### src/rtl/fifo_burst_drain.sv
// -----------------------------------------------------------------------------
// fifo_burst_drain
//
// Read-side consumer of a synchronous FIFO. Words are popped through the
// FIFO's rd_en/empty/dout interface (dout is registered and is valid the cycle
// after an accepted read). They are staged in a 3-entry skid buffer and
// re-emitted on a valid/ready stream grouped into bursts of BURST_LEN beats.
// If the FIFO runs dry with a single word parked in the buffer for TIMEOUT
// consecutive cycles, that word is emitted as the closing beat of a partial
// burst.
//
// Ports:
//   clk            in   single clock, rising edge
//   rst_n          in   synchronous active-low reset
//   fifo_empty     in   FIFO empty flag
//   fifo_dout      in   FIFO registered read data [DATA_WIDTH]
//   fifo_rd_en     out  FIFO read strobe (combinational from registered state)
//   m_valid        out  stream beat valid (registered)
//   m_ready        in   stream sink ready
//   m_data         out  stream beat data [DATA_WIDTH] (registered)
//   m_last         out  final beat of the burst (registered)
//   burst_done     out  pulse the cycle after a handshake with m_last=1
//   timeout_flush  out  pulse the cycle after a handshake of a timeout-closed beat
// -----------------------------------------------------------------------------
module fifo_burst_drain #(
    parameter int DATA_WIDTH = 8,
    parameter int BURST_LEN  = 4,
    parameter int TIMEOUT    = 16
) (
    input  logic                  clk,
    input  logic                  rst_n,
    input  logic                  fifo_empty,
    input  logic [DATA_WIDTH-1:0] fifo_dout,
    output logic                  fifo_rd_en,
    output logic                  m_valid,
    input  logic                  m_ready,
    output logic [DATA_WIDTH-1:0] m_data,
    output logic                  m_last,
    output logic                  burst_done,
    output logic                  timeout_flush
);

    localparam int              BW        = (BURST_LEN > 1) ? $clog2(BURST_LEN) : 1;
    localparam logic [BW-1:0]   LAST_IDX  = BW'(BURST_LEN - 1);
    localparam logic [BW-1:0]   BEAT_ZERO = BW'(0);
    localparam logic [BW-1:0]   BEAT_ONE  = BW'(1);
    localparam logic [15:0]     TMO_LAST  = 16'(TIMEOUT - 1);
    localparam logic [DATA_WIDTH-1:0] DATA_ZERO = {DATA_WIDTH{1'b0}};

    // The head closes a burst either by position or because the timeout
    // forced it; both give m_last=1.
    function automatic logic head_is_last(input logic [BW-1:0] idx,
                                          input logic          flush);
        return (idx == LAST_IDX) || flush;
    endfunction

    // A head is presentable when it closes the burst, or when a successor is
    // already buffered (so it is known not to be the last of a partial burst).
    function automatic logic head_eligible(input logic [1:0]    occ,
                                           input logic [BW-1:0] idx,
                                           input logic          flush);
        return (occ != 2'd0) && (head_is_last(idx, flush) || (occ >= 2'd2));
    endfunction

    // ---------------------------------------------------------------------
    // State
    // ---------------------------------------------------------------------
    logic [DATA_WIDTH-1:0] buf_q [3];
    logic [DATA_WIDTH-1:0] buf_d [3];
    logic [1:0]            occ_q, occ_d;
    logic                  inflight_q, inflight_d;
    logic [BW-1:0]         beat_idx_q, beat_idx_d;
    logic [15:0]           tmo_cnt_q, tmo_cnt_d;
    logic                  flush_q, flush_d;
    logic                  m_valid_q, m_valid_d;
    logic [DATA_WIDTH-1:0] m_data_q, m_data_d;
    logic                  m_last_q, m_last_d;
    logic                  burst_done_q, burst_done_d;
    logic                  timeout_flush_q, timeout_flush_d;

    logic [2:0]            pending_s;
    logic                  rd_en_s;
    logic                  hs_s;
    logic                  starve_s;
    logic                  tmo_fire_s;
    logic                  head_last_s;

    // Read issue: words in the buffer plus the one in flight must leave room.
    always_comb begin
        pending_s = {1'b0, occ_q} + {2'b00, inflight_q};
        if (rst_n && !fifo_empty && (pending_s < 3'd3)) begin
            rd_en_s = 1'b1;
        end else begin
            rd_en_s = 1'b0;
        end
        inflight_d = rd_en_s;
    end

    // Skid buffer: pop at the head on handshake, then append the returning word.
    always_comb begin
        hs_s  = m_valid_q && m_ready;
        buf_d = buf_q;
        occ_d = occ_q;
        if (hs_s) begin
            buf_d[0] = buf_q[1];
            buf_d[1] = buf_q[2];
            buf_d[2] = buf_q[2];
            occ_d    = occ_q - 2'd1;
        end else begin
            occ_d    = occ_q;
        end
        // occ_d here is the post-pop occupancy, i.e. the tail slot. The issue
        // rule guarantees it is at most 2 whenever a word is in flight.
        if (inflight_q) begin
            case (occ_d)
                2'd0:    buf_d[0] = fifo_dout;
                2'd1:    buf_d[1] = fifo_dout;
                2'd2:    buf_d[2] = fifo_dout;
                default: buf_d[2] = buf_q[2];
            endcase
            occ_d = occ_d + 2'd1;
        end else begin
            occ_d = occ_d;
        end
    end

    // Idle timeout: count cycles where a lone word waits and nothing can arrive.
    always_comb begin
        starve_s   = (occ_q == 2'd1) && !inflight_q && fifo_empty && !flush_q;
        tmo_fire_s = 1'b0;
        tmo_cnt_d  = 16'd0;
        if (starve_s) begin
            if (tmo_cnt_q == TMO_LAST) begin
                tmo_fire_s = 1'b1;
                tmo_cnt_d  = 16'd0;
            end else begin
                tmo_fire_s = 1'b0;
                tmo_cnt_d  = tmo_cnt_q + 16'd1;
            end
        end else begin
            tmo_fire_s = 1'b0;
            tmo_cnt_d  = 16'd0;
        end

        // The handshake retires the flushed beat. A fire coinciding with a
        // handshake can only be on an already-last head, so nothing is left
        // to flush and the handshake wins.
        if (hs_s) begin
            flush_d = 1'b0;
        end else if (tmo_fire_s) begin
            flush_d = 1'b1;
        end else begin
            flush_d = flush_q;
        end
    end

    // Beat position within the burst; restarts after any closing beat.
    always_comb begin
        beat_idx_d = beat_idx_q;
        if (hs_s) begin
            if (m_last_q) begin
                beat_idx_d = BEAT_ZERO;
            end else begin
                beat_idx_d = beat_idx_q + BEAT_ONE;
            end
        end else begin
            beat_idx_d = beat_idx_q;
        end
    end

    // Stream outputs are computed from next state so they register without
    // adding a cycle; nothing in the next state can disturb a held beat.
    always_comb begin
        head_last_s = head_is_last(beat_idx_d, flush_d);
        m_valid_d   = head_eligible(occ_d, beat_idx_d, flush_d);
        m_last_d    = m_valid_d && head_last_s;
        if (m_valid_d) begin
            m_data_d = buf_d[0];
        end else begin
            m_data_d = DATA_ZERO;
        end
        burst_done_d = hs_s && m_last_q;
        // A head already closing by position is not counted as timeout-closed.
        timeout_flush_d = hs_s && flush_q && (beat_idx_q != LAST_IDX);
    end

    // State and output registers with synchronous active-low reset.
    always_ff @(posedge clk) begin
        if (!rst_n) begin
            for (int i = 0; i < 3; i++) begin
                buf_q[i] <= DATA_ZERO;
            end
            occ_q           <= 2'd0;
            inflight_q      <= 1'b0;
            beat_idx_q      <= BEAT_ZERO;
            tmo_cnt_q       <= 16'd0;
            flush_q         <= 1'b0;
            m_valid_q       <= 1'b0;
            m_data_q        <= DATA_ZERO;
            m_last_q        <= 1'b0;
            burst_done_q    <= 1'b0;
            timeout_flush_q <= 1'b0;
        end else begin
            for (int i = 0; i < 3; i++) begin
                buf_q[i] <= buf_d[i];
            end
            occ_q           <= occ_d;
            inflight_q      <= inflight_d;
            beat_idx_q      <= beat_idx_d;
            tmo_cnt_q       <= tmo_cnt_d;
            flush_q         <= flush_d;
            m_valid_q       <= m_valid_d;
            m_data_q        <= m_data_d;
            m_last_q        <= m_last_d;
            burst_done_q    <= burst_done_d;
            timeout_flush_q <= timeout_flush_d;
        end
    end

    assign fifo_rd_en    = rd_en_s;
    assign m_valid       = m_valid_q;
    assign m_data        = m_data_q;
    assign m_last        = m_last_q;
    assign burst_done    = burst_done_q;
    assign timeout_flush = timeout_flush_q;

endmodule

### config.mk
export PLATFORM = ihp-sg13g2
export DESIGN_NAME = fifo_burst_drain
export DESIGN_NICKNAME = d
export VERILOG_FILES = /design/src/rtl/fifo_burst_drain.sv
export SDC_FILE = /design/constraint.sdc
export NUM_CORES = 1
export LEC_CHECK = 0
export ABC_CLOCK_PERIOD_IN_PS = 1300
export BUFFER_PORTS_ARGS = -buffer_cell sg13g2_buf_2
export CAP_MARGIN = 20
export CELL_PAD_IN_SITES_DETAIL_PLACEMENT = 1
export CELL_PAD_IN_SITES_GLOBAL_PLACEMENT = 1
export CORE_ASPECT_RATIO = 1.2
export CORE_MARGIN = 24
export CORE_UTILIZATION = 44
export CTS_CLUSTER_SIZE = 7
export DETAILED_ROUTE_END_ITERATION = 8
export PLACE_DENSITY = 0.82
export SYNTH_ARGS = -nofsm -noshare
export SYNTH_HDL_FRONTEND = slang
export SYNTH_SLANG_ARGS = --single-unit
### constraint.sdc
create_clock -name clk -period 1.3 [get_ports clk]
set_clock_uncertainty 0.2 [all_clocks]
set_input_delay 0.195 -clock clk [delete_from_list [all_inputs] [get_ports clk]]
set_output_delay 0.195 -clock clk [all_outputs]
set_load 0.01 [all_outputs]
==> results by group, run 1 <==
Clocking
  – CTS tree: built
  – H-tree depth: 4
  – Clock Pin Slew Worst Setup and Hold Paths: 0.03 ns
  – Root Driver: buf_4
  – Max Buffers Root-to-Sink: 2
  – Clock Latency Late Sink: 0.33 ns
  – Clock sink count: 58
  – TritonCTS Buffers: 17

Worst setup path
  – Crit path max-delay family: simple AND/OR/NAND/NOR gates
  – CP Launch Point: tmo_cnt_q[8]$_SDFF_PP0_
  – Critical Path RT: 1.31 ns
  – Worst Setup Start Kind: flop
  – CP endpoint kind: flop
  – WP data arrival: 1.46 ns
  – Reg2reg end: m_data[7]$_SDFF_PN0_
  – Cell Chain, Critical Path: nor4_1, and4_1, a221oi_1, o21ai_1, buf_4, and2_1
  – CP Max Fanout: 8
  – CP Class: flop to flop
  – Worst path slowest cell: and4_1
  – Reg2reg path depth: 6
  – RR Startpoint: tmo_cnt_q[8]$_SDFF_PP0_
  – Reg2reg setup slack: -0.15 ns
  – CP max stage delay: 0.22 ns
  – Bufs and invs on worst path: 1

Logic synthesis
  – Post-Syn Area per Cell: 20.9 sq um
  – YS warnings: 1
  – Cell taking the most area after synthesis: dfrbpq_1
  – Top cell type's share of synthesized area: 56.7%
  – Seq/Total Area, Yosys: 56.7%
  – Mapped Cells: 240
  – Distinct cells, synth: 30
  – Top cells by area, synth: dfrbpq_1 57%, mux2_1 16%, and2_1 6.2%
  – #FFs+latches synth: 58
  – Mapped cell area: 5010 sq um

Place
  – DP HPWL: 6550 um
  – GP Congestion: 0.478
  – IO Port Bufs: 24
  – DP Worst Slack: -0.140 ns

Route
  – Pre-antenna DRT Iters: 4
  – Vias: 2169
  – Drt drc: 0
  – Starting DRT DRC Count: 112
  – Wl on Metal2: 6530 um
  – Antenna-violating nets left: 0
  – Routed wl Metal3: 3460 um
  – WL Metal4: 110 um
  – Post-Route WL: 10100 um
  – Vias per std cell: 5.18
  – Post-DR wirelength/cell: 24.1 um

Layout
  – Share of cells above drive strength 1: 21.7%
  – Final core occ: 62.6%
  – # nets final: 427
  – Commonest non-fill, non-tap cell in the layout: tiehi
  – Diodes inserted: 0
  – Syn-to-layout area delta: 38.0%
  – Most frequent cells in the layout: 58 x tiehi, 49 x dfrbpq_1, 49 x buf_1

Timing
  – Final slew viol count: 0
  – RSZ-0062 raised after global routing: true
  – Slew margin rel.: 92.5%
  – Setup TNS: -2.86 ns
  – Worst hold margin: 0.0540 ns
  – Minimum setup slack in the final design: -0.146 ns
  – Crit share post-route: 111%
  – Final min period: 1.45 ns
  – F_max: 692 MHz
  – Final Hold Viols: 0
  – Final setup viols: 30
  – Pins over their fanout limit: 1
  – Tightest Pin Transition: 0.189 ns

Pwr
  – Switching pwr: 653 uW
  – Pint: 3.55 mW
  – Combinational share of power: 6.3%
  – Worst vdd ir: 0.00630 V
  – Seq pwr share: 59.1%
  – Clock share of power: 34.6%
  – Switching Share: 15.5%
  – Post-route total power: 4.20 mW
  – P_leak: 258 nW
  – Pwr dens: 608 nW/um^2

GRT
  – Number of global-route vias before repair: 2273
  – Total global routing overflow: 0
  – Total track usage: 5.95%
  – Initial antenna violation count: 0
  – Largest net degree at the start of global routing: 17
  – First-pass GRT wire length: 15500 um

Floorplanning
  – Die W: 145 um
  – Tapcells: 0
  – I/O Pins: 25
  – Die H: 165 um
  – Starting density of the core: 45.4%
  – Core area: 11000 sq um
  – # rows: 30
  – Die area: 24000 sq um

Job
  – Maxcap violations: 0

Min path
  – Hold_sp: fifo_empty
  – Worst hold path class: primary input to flop
  – WHS Path Cells: 6
  – Hold endpoint: flush_q$_SDFF_PN0_

Status
  – Status: finished, violations left
  – Failing checks: fanout limit, setup timing
-- synthesized netlist by cell type --
| cell type | number |
|---|---|
| nand2_1 | 11 |
| o21ai_1 | 2 |
| nand4_1 | 2 |
| nor4_2 | 4 |
| and4_1 | 3 |
| or2_1 | 1 |
| nand2b_1 | 4 |
| nand3_1 | 7 |
| nand2b_2 | 1 |
| xnor2_1 | 6 |
| tiehi | 1 |
| buf_2 | 4 |
| and2_2 | 1 |
| a21oi_1 | 6 |
| inv_1 | 3 |
| nor4_1 | 1 |
| buf_4 | 2 |
| nand2_2 | 1 |
| a221oi_1 | 1 |
| xor2_1 | 10 |
| mux2_1 | 44 |
| nand3b_1 | 1 |
| dfrbpq_1 | 58 |
| and3_1 | 2 |
| buf_1 | 5 |
| nor2b_1 | 2 |
| and2_1 | 34 |
| nor3_1 | 3 |
| nor2_1 | 19 |
| or2_2 | 1 |
-- worst max-delay path by stage --
stage                                  endpoint  cells past startpoint
after detailed placement   m_data[0]$_SDFF_PN0_                      8
after global routing       m_data[7]$_SDFF_PN0_                      6
final                      m_data[7]$_SDFF_PN0_                      6
after floorplan           buf_q[0]$_SDFFE_PN0P_                      6
after global placement     m_data[0]$_SDFF_PN0_                      8
after CTS                  m_data[7]$_SDFF_PN0_                      6
-- power by group through the flow --
stage	clock, mW	combinational, mW	sequential, mW
after floorplan	0	0.139	2.50
after global placement	0	0.207	2.50
after detailed placement	0	0.213	2.51
after CTS	1.50	0.247	2.48
after global routing	1.57	0.290	2.49
final	1.45	0.265	2.48
-- logic make-up after synthesis --
logic type,Yosys count,synth area share (%)
and+or+nand+nor,98,18.5
DFF,58,56.7
muxes,44,15.9
xor gates and xnor gates,16,4.63
buffers and inverters,14,2.35
AOI/OAI and AO/OA,9,1.74
other,1,0.145
-- area by class of cell --
class                      count  area (sq um)
tie                           58           421
clock inverter                 6          32.7
inverter                       3          16.3
multi-input combinational    167          2080
clock buffer                  17           392
timing repair buffer         110          1120
sequential                    58          2860
fill                         703          4130
-- through the flow --
| stage | cells | area, sq um |
|---|---|---|
| 4_1_cts | 413 | 6790 |
| 5_1_grt | 419 | 6920 |
| 3_5_place_dp | 368 | 6020 |
| 6_report | 419 | 6920 |
| 2_1_floorplan | 297 | 5430 |
| 3_3_place_gp | 368 | 6020 |
-- worst register-to-register path, stage by stage, from the launching register on --
cell      delay, ns
dfrbpq_2       0.19
nor4_1         0.16
and4_1         0.22
a221oi_1       0.11
o21ai_1        0.18
buf_4          0.17
and2_1         0.10
-- state kept, by name (all words and copies together) (netlist names) --
signal	count
occ_q	2
beat_idx_q	2
burst_done	1
timeout_flush	1
inflight_q	1
m_data	8
m_last	1
buf_q	24
tmo_cnt_q	16
m_valid	1
flush_q	1
-- metal layers --
| layer | share of wire [%] | vias up | GRT usage [%] |
|---|---|---|---|
| Metal1 | - | 1163 | - |
| Metal2 | 65 | 981 | 17.7 |
| Metal3 | 34 | 25 | 7.55 |
| Metal4 | 1.1 | 0 | 0 |
| Metal5 | 0 | - | 0 |
-- timing repair --
item,4_1_cts,5_1_grt
setup buffers,13,8
pin swaps,14,17
hold buffers,10,0
setup endpoints to repair,32,46
gates resized for setup,18,20
hold endpoints to repair,38,0
Power figures use the tool's default switching activity.
==> inputs of run 2 (changes only) <==
--- a/config.mk
+++ b/config.mk
@@ -16,6 +16,7 @@
 export CTS_CLUSTER_SIZE = 7
 export DETAILED_ROUTE_END_ITERATION = 8
 export PLACE_DENSITY = 0.82
+export SETUP_SLACK_MARGIN = 0.2
 export SYNTH_ARGS = -nofsm -noshare
 export SYNTH_HDL_FRONTEND = slang
 export SYNTH_SLANG_ARGS = --single-unit
==> results by group, run 2 (same netlist as run 1, synthesis figures left out) <==
Worst setup path
  – CP endpoint kind: flop
  – CP Class: flop to flop
  – WP data arrival: 1.46 ns
  – Reg2reg setup slack: -0.15 ns
  – CP Max Fanout: 8
  – CP max stage delay: 0.19 ns
  – Worst path slowest cell: dfrbpq_2
  – Worst Setup Start Kind: flop
  – Cell mode on critical path: mux2_1
  – Critical Path RT: 1.31 ns
  – Cell Chain, Critical Path: buf_1, buf_2, nand2_2, mux2_1, mux2_1, o21ai_1, buf_4, and2_1

GRT
  – Number of global-route vias before repair: 2418
  – Initial antenna violation count: 0
  – First-pass GRT wire length: 16700 um
  – Total global routing overflow: 0
  – Total track usage: 6.46%
  – Largest net degree at the start of global routing: 17

Route
  – Post-Route WL: 11400 um
  – Top sig layer: Metal4
  – WL Metal4: 651 um
  – Vias: 2321
  – Routed wl Metal3: 3780 um
  – Wl on Metal2: 6930 um
  – Post-DR wirelength/cell: 26.0 um
  – Vias per std cell: 5.31
  – Pre-antenna DRT Iters: 4
  – Antenna-violating nets left: 0
  – Drt drc: 0
  – Starting DRT DRC Count: 137

Min path
  – Worst hold path class: primary input to flop

Pwr
  – Pwr dens: 606 nW/um^2
  – Worst vdd ir: 0.00381 V
  – Post-route total power: 4.35 mW
  – P_leak: 243 nW

Place
  – IO Port Bufs: 24
  – Placed Cells: 365
  – Cell Area, Placed: 6040 sq um
  – DP HPWL: 6770 um
  – GP Congestion: 0.470
  – DP Worst Slack: -0.108 ns

Layout
  – Commonest non-fill, non-tap cell in the layout: buf_1
  – # nets final: 438
  – Biggest register: buf_q
  – Share of cells above drive strength 1: 27.7%
  – Final cell count without fillers: 437
  – Diodes inserted: 0
  – Final core occ: 64.9%
  – Syn-to-layout area delta: 43.1%
  – Most frequent cells in the layout: 59 x buf_1, 58 x tiehi, 45 x buf_2
  – # fillers: 698
  – Largest register FFs: 24
  – Fin area: 7180 sq um

Timing
  – Pins over their fanout limit: 1
  – Final Hold Viols: 0
  – Worst hold margin: 0.0315 ns
  – Final setup viols: 46
  – Setup TNS: -3.79 ns
  – Slew margin rel.: 92.4%
  – Final slew viol count: 0
  – RSZ-0062 raised after global routing: true
  – Crit share post-route: 111%
  – Final min period: 1.45 ns
  – Tightest Pin Transition: 0.191 ns
  – F_max: 691 MHz
  – Minimum setup slack in the final design: -0.148 ns

Floorplanning
  – Tapcells: 0
  – Die W: 145 um
  – I/O Pins: 25
  – Die H: 165 um
  – # rows: 30
  – Core area: 11000 sq um
  – Starting density of the core: 45.4%
  – Die area: 24000 sq um

Status
  – Failing checks: fanout limit, setup timing
  – Status: finished, violations left

Clocking
  – H-tree depth: 4
  – Clock sink count: 58
  – CTS tree: built
  – Root Driver: buf_4
  – TritonCTS Buffers: 17
  – Max Buffers Root-to-Sink: 2
  – Clock Latency Late Sink: 0.33 ns
  – Clock Pin Slew Worst Setup and Hold Paths: 0.03 ns

Job
  – Maxcap violations: 0
-- run 2: changes by cell type in the layout (fill, tap and decap cells not counted), sizes merged --
| cell | change |
|---|---|
| buf | +18 |
-- run 2: repair_timing --
action | in CTS | in global routing
setup buffers | 23 | 9
resized for setup | 30 | 26
endpoints found under the setup margin | 55 | 58
hold buffers | 10 | 0
hold endpoints to repair | 38 | 0
pin swaps | 26 | 28
-- run 2: final timing paths --
kind                            from                       end  cells after the start
hold / removal            fifo_empty        flush_q$_SDFF_PN0_                      6
setup reg to reg  m_valid$_SDFF_PN0_      m_data[5]$_SDFF_PN0_                      8
hold reg to reg   flush_q$_SDFF_PN0_  timeout_flush$_SDFF_PN0_                      1
setup / recovery  m_valid$_SDFF_PN0_      m_data[5]$_SDFF_PN0_                      8
-- run 2: power by group --
group / internal, mW / switching, mW
Combinational: 0.151 / 0.139
Clock: 1.00 / 0.571
Sequential: 2.47 / 0.0153
Total: 3.62 / 0.725
-- run 2: area by class of cell --
type	instances	area [sq um]	area share, %
Timing Repair Buffer	121	1250	17.4
Clock buffer	24	443	6.17
Clock inverter	6	32.7	0.455
Inverter	3	20.0	0.278
Sequential cell	58	2870	40.0
Tie cell	58	421	5.87
Multi-Input combinational cell	167	2140	29.8
-- run 2: critical path, delay by kind of cell (launching register included) --
| kind | cells | cell delay (ns) |
|---|---|---|
| mux | 2 | 0.35 |
| compound gates | 1 | 0.07 |
| buf+inv | 3 | 0.32 |
| simple gates | 2 | 0.19 |
| flops | 1 | 0.19 |
-- run 2: layer usage --
metal / vias up / track usage [%]
Metal1: 1187 / -
Metal2: 1058 / 19.4
Metal3: 76 / 7.69
Metal4: 0 / 0.433
Metal5: - / 0
==> inputs of run 3 (changes only) <==
--- a/config.mk
+++ b/config.mk
@@ -5,17 +5,18 @@
 export SDC_FILE = /design/constraint.sdc
 export NUM_CORES = 1
 export LEC_CHECK = 0
-export ABC_CLOCK_PERIOD_IN_PS = 1300
+export ABC_CLOCK_PERIOD_IN_PS = 1730
 export BUFFER_PORTS_ARGS = -buffer_cell sg13g2_buf_2
 export CAP_MARGIN = 20
 export CELL_PAD_IN_SITES_DETAIL_PLACEMENT = 1
 export CELL_PAD_IN_SITES_GLOBAL_PLACEMENT = 1
 export CORE_ASPECT_RATIO = 1.2
 export CORE_MARGIN = 24
-export CORE_UTILIZATION = 44
+export CORE_UTILIZATION = 53
 export CTS_CLUSTER_SIZE = 7
 export DETAILED_ROUTE_END_ITERATION = 8
-export PLACE_DENSITY = 0.82
+export PLACE_DENSITY = 0.92
+export RECOVER_POWER = 50
 export SETUP_SLACK_MARGIN = 0.2
 export SYNTH_ARGS = -nofsm -noshare
 export SYNTH_HDL_FRONTEND = slang
==> constraint.sdc (replaced) <==
create_clock -name clk -period 1.73 [get_ports clk]
set_clock_uncertainty 0.2 [all_clocks]
set_input_delay 0.2595 -clock clk [delete_from_list [all_inputs] [get_ports clk]]
set_output_delay 0.2595 -clock clk [all_outputs]
set_load 0.01 [all_outputs]
==> results by group, run 3 (same netlist as run 1, synthesis figures left out) <==
Floorplanning
  – Tapcells: 0
  – Core area: 9010 sq um
  – Starting density of the core: 55.6%
  – # rows: 27
  – Die area: 21100 sq um
  – Die W: 137 um
  – I/O Pins: 25
  – Die H: 155 um

GRT
  – Total track usage: 7.50%
  – Largest net degree at the start of global routing: 17
  – Number of global-route vias before repair: 2201
  – First-pass GRT wire length: 16600 um
  – Initial antenna violation count: 0
  – Total global routing overflow: 0

Layout
  – Biggest register: buf_q
  – Commonest non-fill, non-tap cell in the layout: tiehi
  – Fin area: 6400 sq um
  – Share of cells above drive strength 1: 14.7%
  – # nets final: 382
  – Most frequent cells in the layout: 58 x tiehi, 51 x dfrbpq_1, 43 x mux2_1
  – Largest register FFs: 24
  – Syn-to-layout area delta: 27.8%
  – Final cell count without fillers: 374
  – Diodes inserted: 0

Clocking
  – Clock sink count: 58
  – CTS tree: built
  – TritonCTS Buffers: 17
  – H-tree depth: 4
  – Root Driver: buf_4
  – Max Buffers Root-to-Sink: 2
  – Clock Pin Slew Worst Setup and Hold Paths: 0.04 ns
  – Clock Latency Late Sink: 0.34 ns

Pwr
  – Seq pwr share: 58.6%
  – Combinational share of power: 5.9%
  – Pint: 2.65 mW
  – Worst vdd ir: 0.00415 V
  – Pwr dens: 499 nW/um^2
  – P_leak: 162 nW
  – Clock share of power: 35.5%
  – Switching Share: 17.0%
  – Post-route total power: 3.19 mW
  – Switching pwr: 544 uW

Timing
  – Slew margin rel.: 90.4%
  – Final slew viol count: 0
  – Final Hold Viols: 0
  – Crit share post-route: 93.6%
  – RSZ-0062 raised after global routing: true
  – Pins over their fanout limit: 1
  – Minimum setup slack in the final design: 0.110 ns
  – Tightest Pin Transition: 0.240 ns
  – F_max: 617 MHz
  – Final min period: 1.62 ns
  – Setup TNS: 0 ns
  – Final setup viols: 0

Route
  – Vias per std cell: 5.98
  – Drt drc: 0
  – Pre-antenna DRT Iters: 4
  – Starting DRT DRC Count: 236
  – Post-Route WL: 12200 um
  – Vias: 2235
  – Antenna-violating nets left: 0
  – Post-DR wirelength/cell: 32.5 um

Place
  – Placed Cells: 324
  – Cell Area, Placed: 5660 sq um
  – DP HPWL: 6300 um
  – IO Port Bufs: 24
  – GP Congestion: 0.465
  – DP Worst Slack: 0.115 ns

Worst setup path
  – CP endpoint kind: flop
  – Worst path slowest cell: dfrbpq_2
  – Cell Chain, Critical Path: and2_1, buf_2, nor4_2, a221oi_1, o21ai_1, buf_2, and2_1
  – WP data arrival: 1.63 ns
  – Critical Path RT: 1.74 ns
  – CP max stage delay: 0.21 ns
  – Worst Setup Start Kind: flop
  – Bufs and invs on worst path: 2
  – Crit path max-delay family: simple AND/OR/NAND/NOR gates
  – CP Max Fanout: 8
  – CP Class: flop to flop

Job
  – Maxcap violations: 0

Min path
  – Worst hold path class: primary input to flop

Status
  – Failing checks: fanout limit
  – Status: finished, violations left
-- run 3: cell count changes in the layout (fill, tap and decap cells not counted), sizes merged --
| cell | before | now |
|---|---|---|
| dlygate4sd3 | 10 | 8 |
| buf | 135 | 74 |
-- run 3: timing repair --
item | 4_1_cts | 5_1_grt
setup buffers | 6 | 13
endpoints found under the setup margin | 9 | 32
endpoints found under the hold margin | 6 | 5
hold buffers | 4 | 4
pin swaps | 5 | 15
gates resized for setup | 5 | 15
gates cloned | 0 | 0
-- run 3: power by group through the flow --
| stage | Clock, mW | Combinational (mW) | Sequential [mW] |
|---|---|---|---|
| 2_1_floorplan | 0 | 0.105 | 1.88 |
| 3_3_place_gp | 0 | 0.139 | 1.88 |
| 3_5_place_dp | 0 | 0.142 | 1.88 |
| 4_1_cts | 1.11 | 0.159 | 1.87 |
| 5_1_grt | 1.20 | 0.206 | 1.87 |
| 6_report | 1.13 | 0.189 | 1.87 |
-- run 3: worst min-delay path, stage by stage --
cell	delay (ns)
buf_2	0.07
mux2_1	0.12
and2_1	0.07
-- run 3: path summary, 6_finish.rpt --
path | slack (ns) | cells after the start | startpoint | end
worst max-delay path | 0.11 | 7 | m_valid$_SDFF_PN0_ | m_data[1]$_SDFF_PN0_
worst min-delay path | 0.02 | 3 | fifo_dout[2] | buf_q[2]$_SDFFE_PN0P_
worst max register to register | 0.11 | 7 | m_valid$_SDFF_PN0_ | m_data[1]$_SDFF_PN0_
worst min register to register | 0.08 | 1 | tmo_cnt_q[0]$_SDFF_PP0_ | tmo_cnt_q[0]$_SDFF_PP0_
-- run 3: cell type report --
| type | instances | area [sq um] |
|---|---|---|
| Fill cell | 533 | 2610 |
| Sequential cell | 58 | 2850 |
| Clock inverter | 6 | 32.7 |
| Timing Repair Buffer | 65 | 621 |
| Inverter | 3 | 16.3 |
| Multi-Input combinational cell | 167 | 2070 |
| Clock buffer | 17 | 392 |
| Tie cell | 58 | 421 |
-- run 3: layer usage --
layer | part of all wire, % | vias up | track usage (%) | wire, um
Metal3 | 33 | 113 | 9.58 | 4060
Metal4 | 7.7 | 0 | 0.129 | 934
Metal2 | 59 | 1054 | 21.5 | 7180
Metal1 | - | 1068 | - | -
Metal5 | 0 | - | 0 | 0
-- run 3: per-stage QoR --
step | hold slack, ns | utilization, %
2_1_floorplan | 0.0690 | -
3_3_place_gp | 0.0839 | 62.8
3_5_place_dp | 0.0841 | 62.8
4_1_cts | 0.00309 | 68.9
5_1_grt | 0.0129 | 71.1
6_report | 0.0193 | 71.1
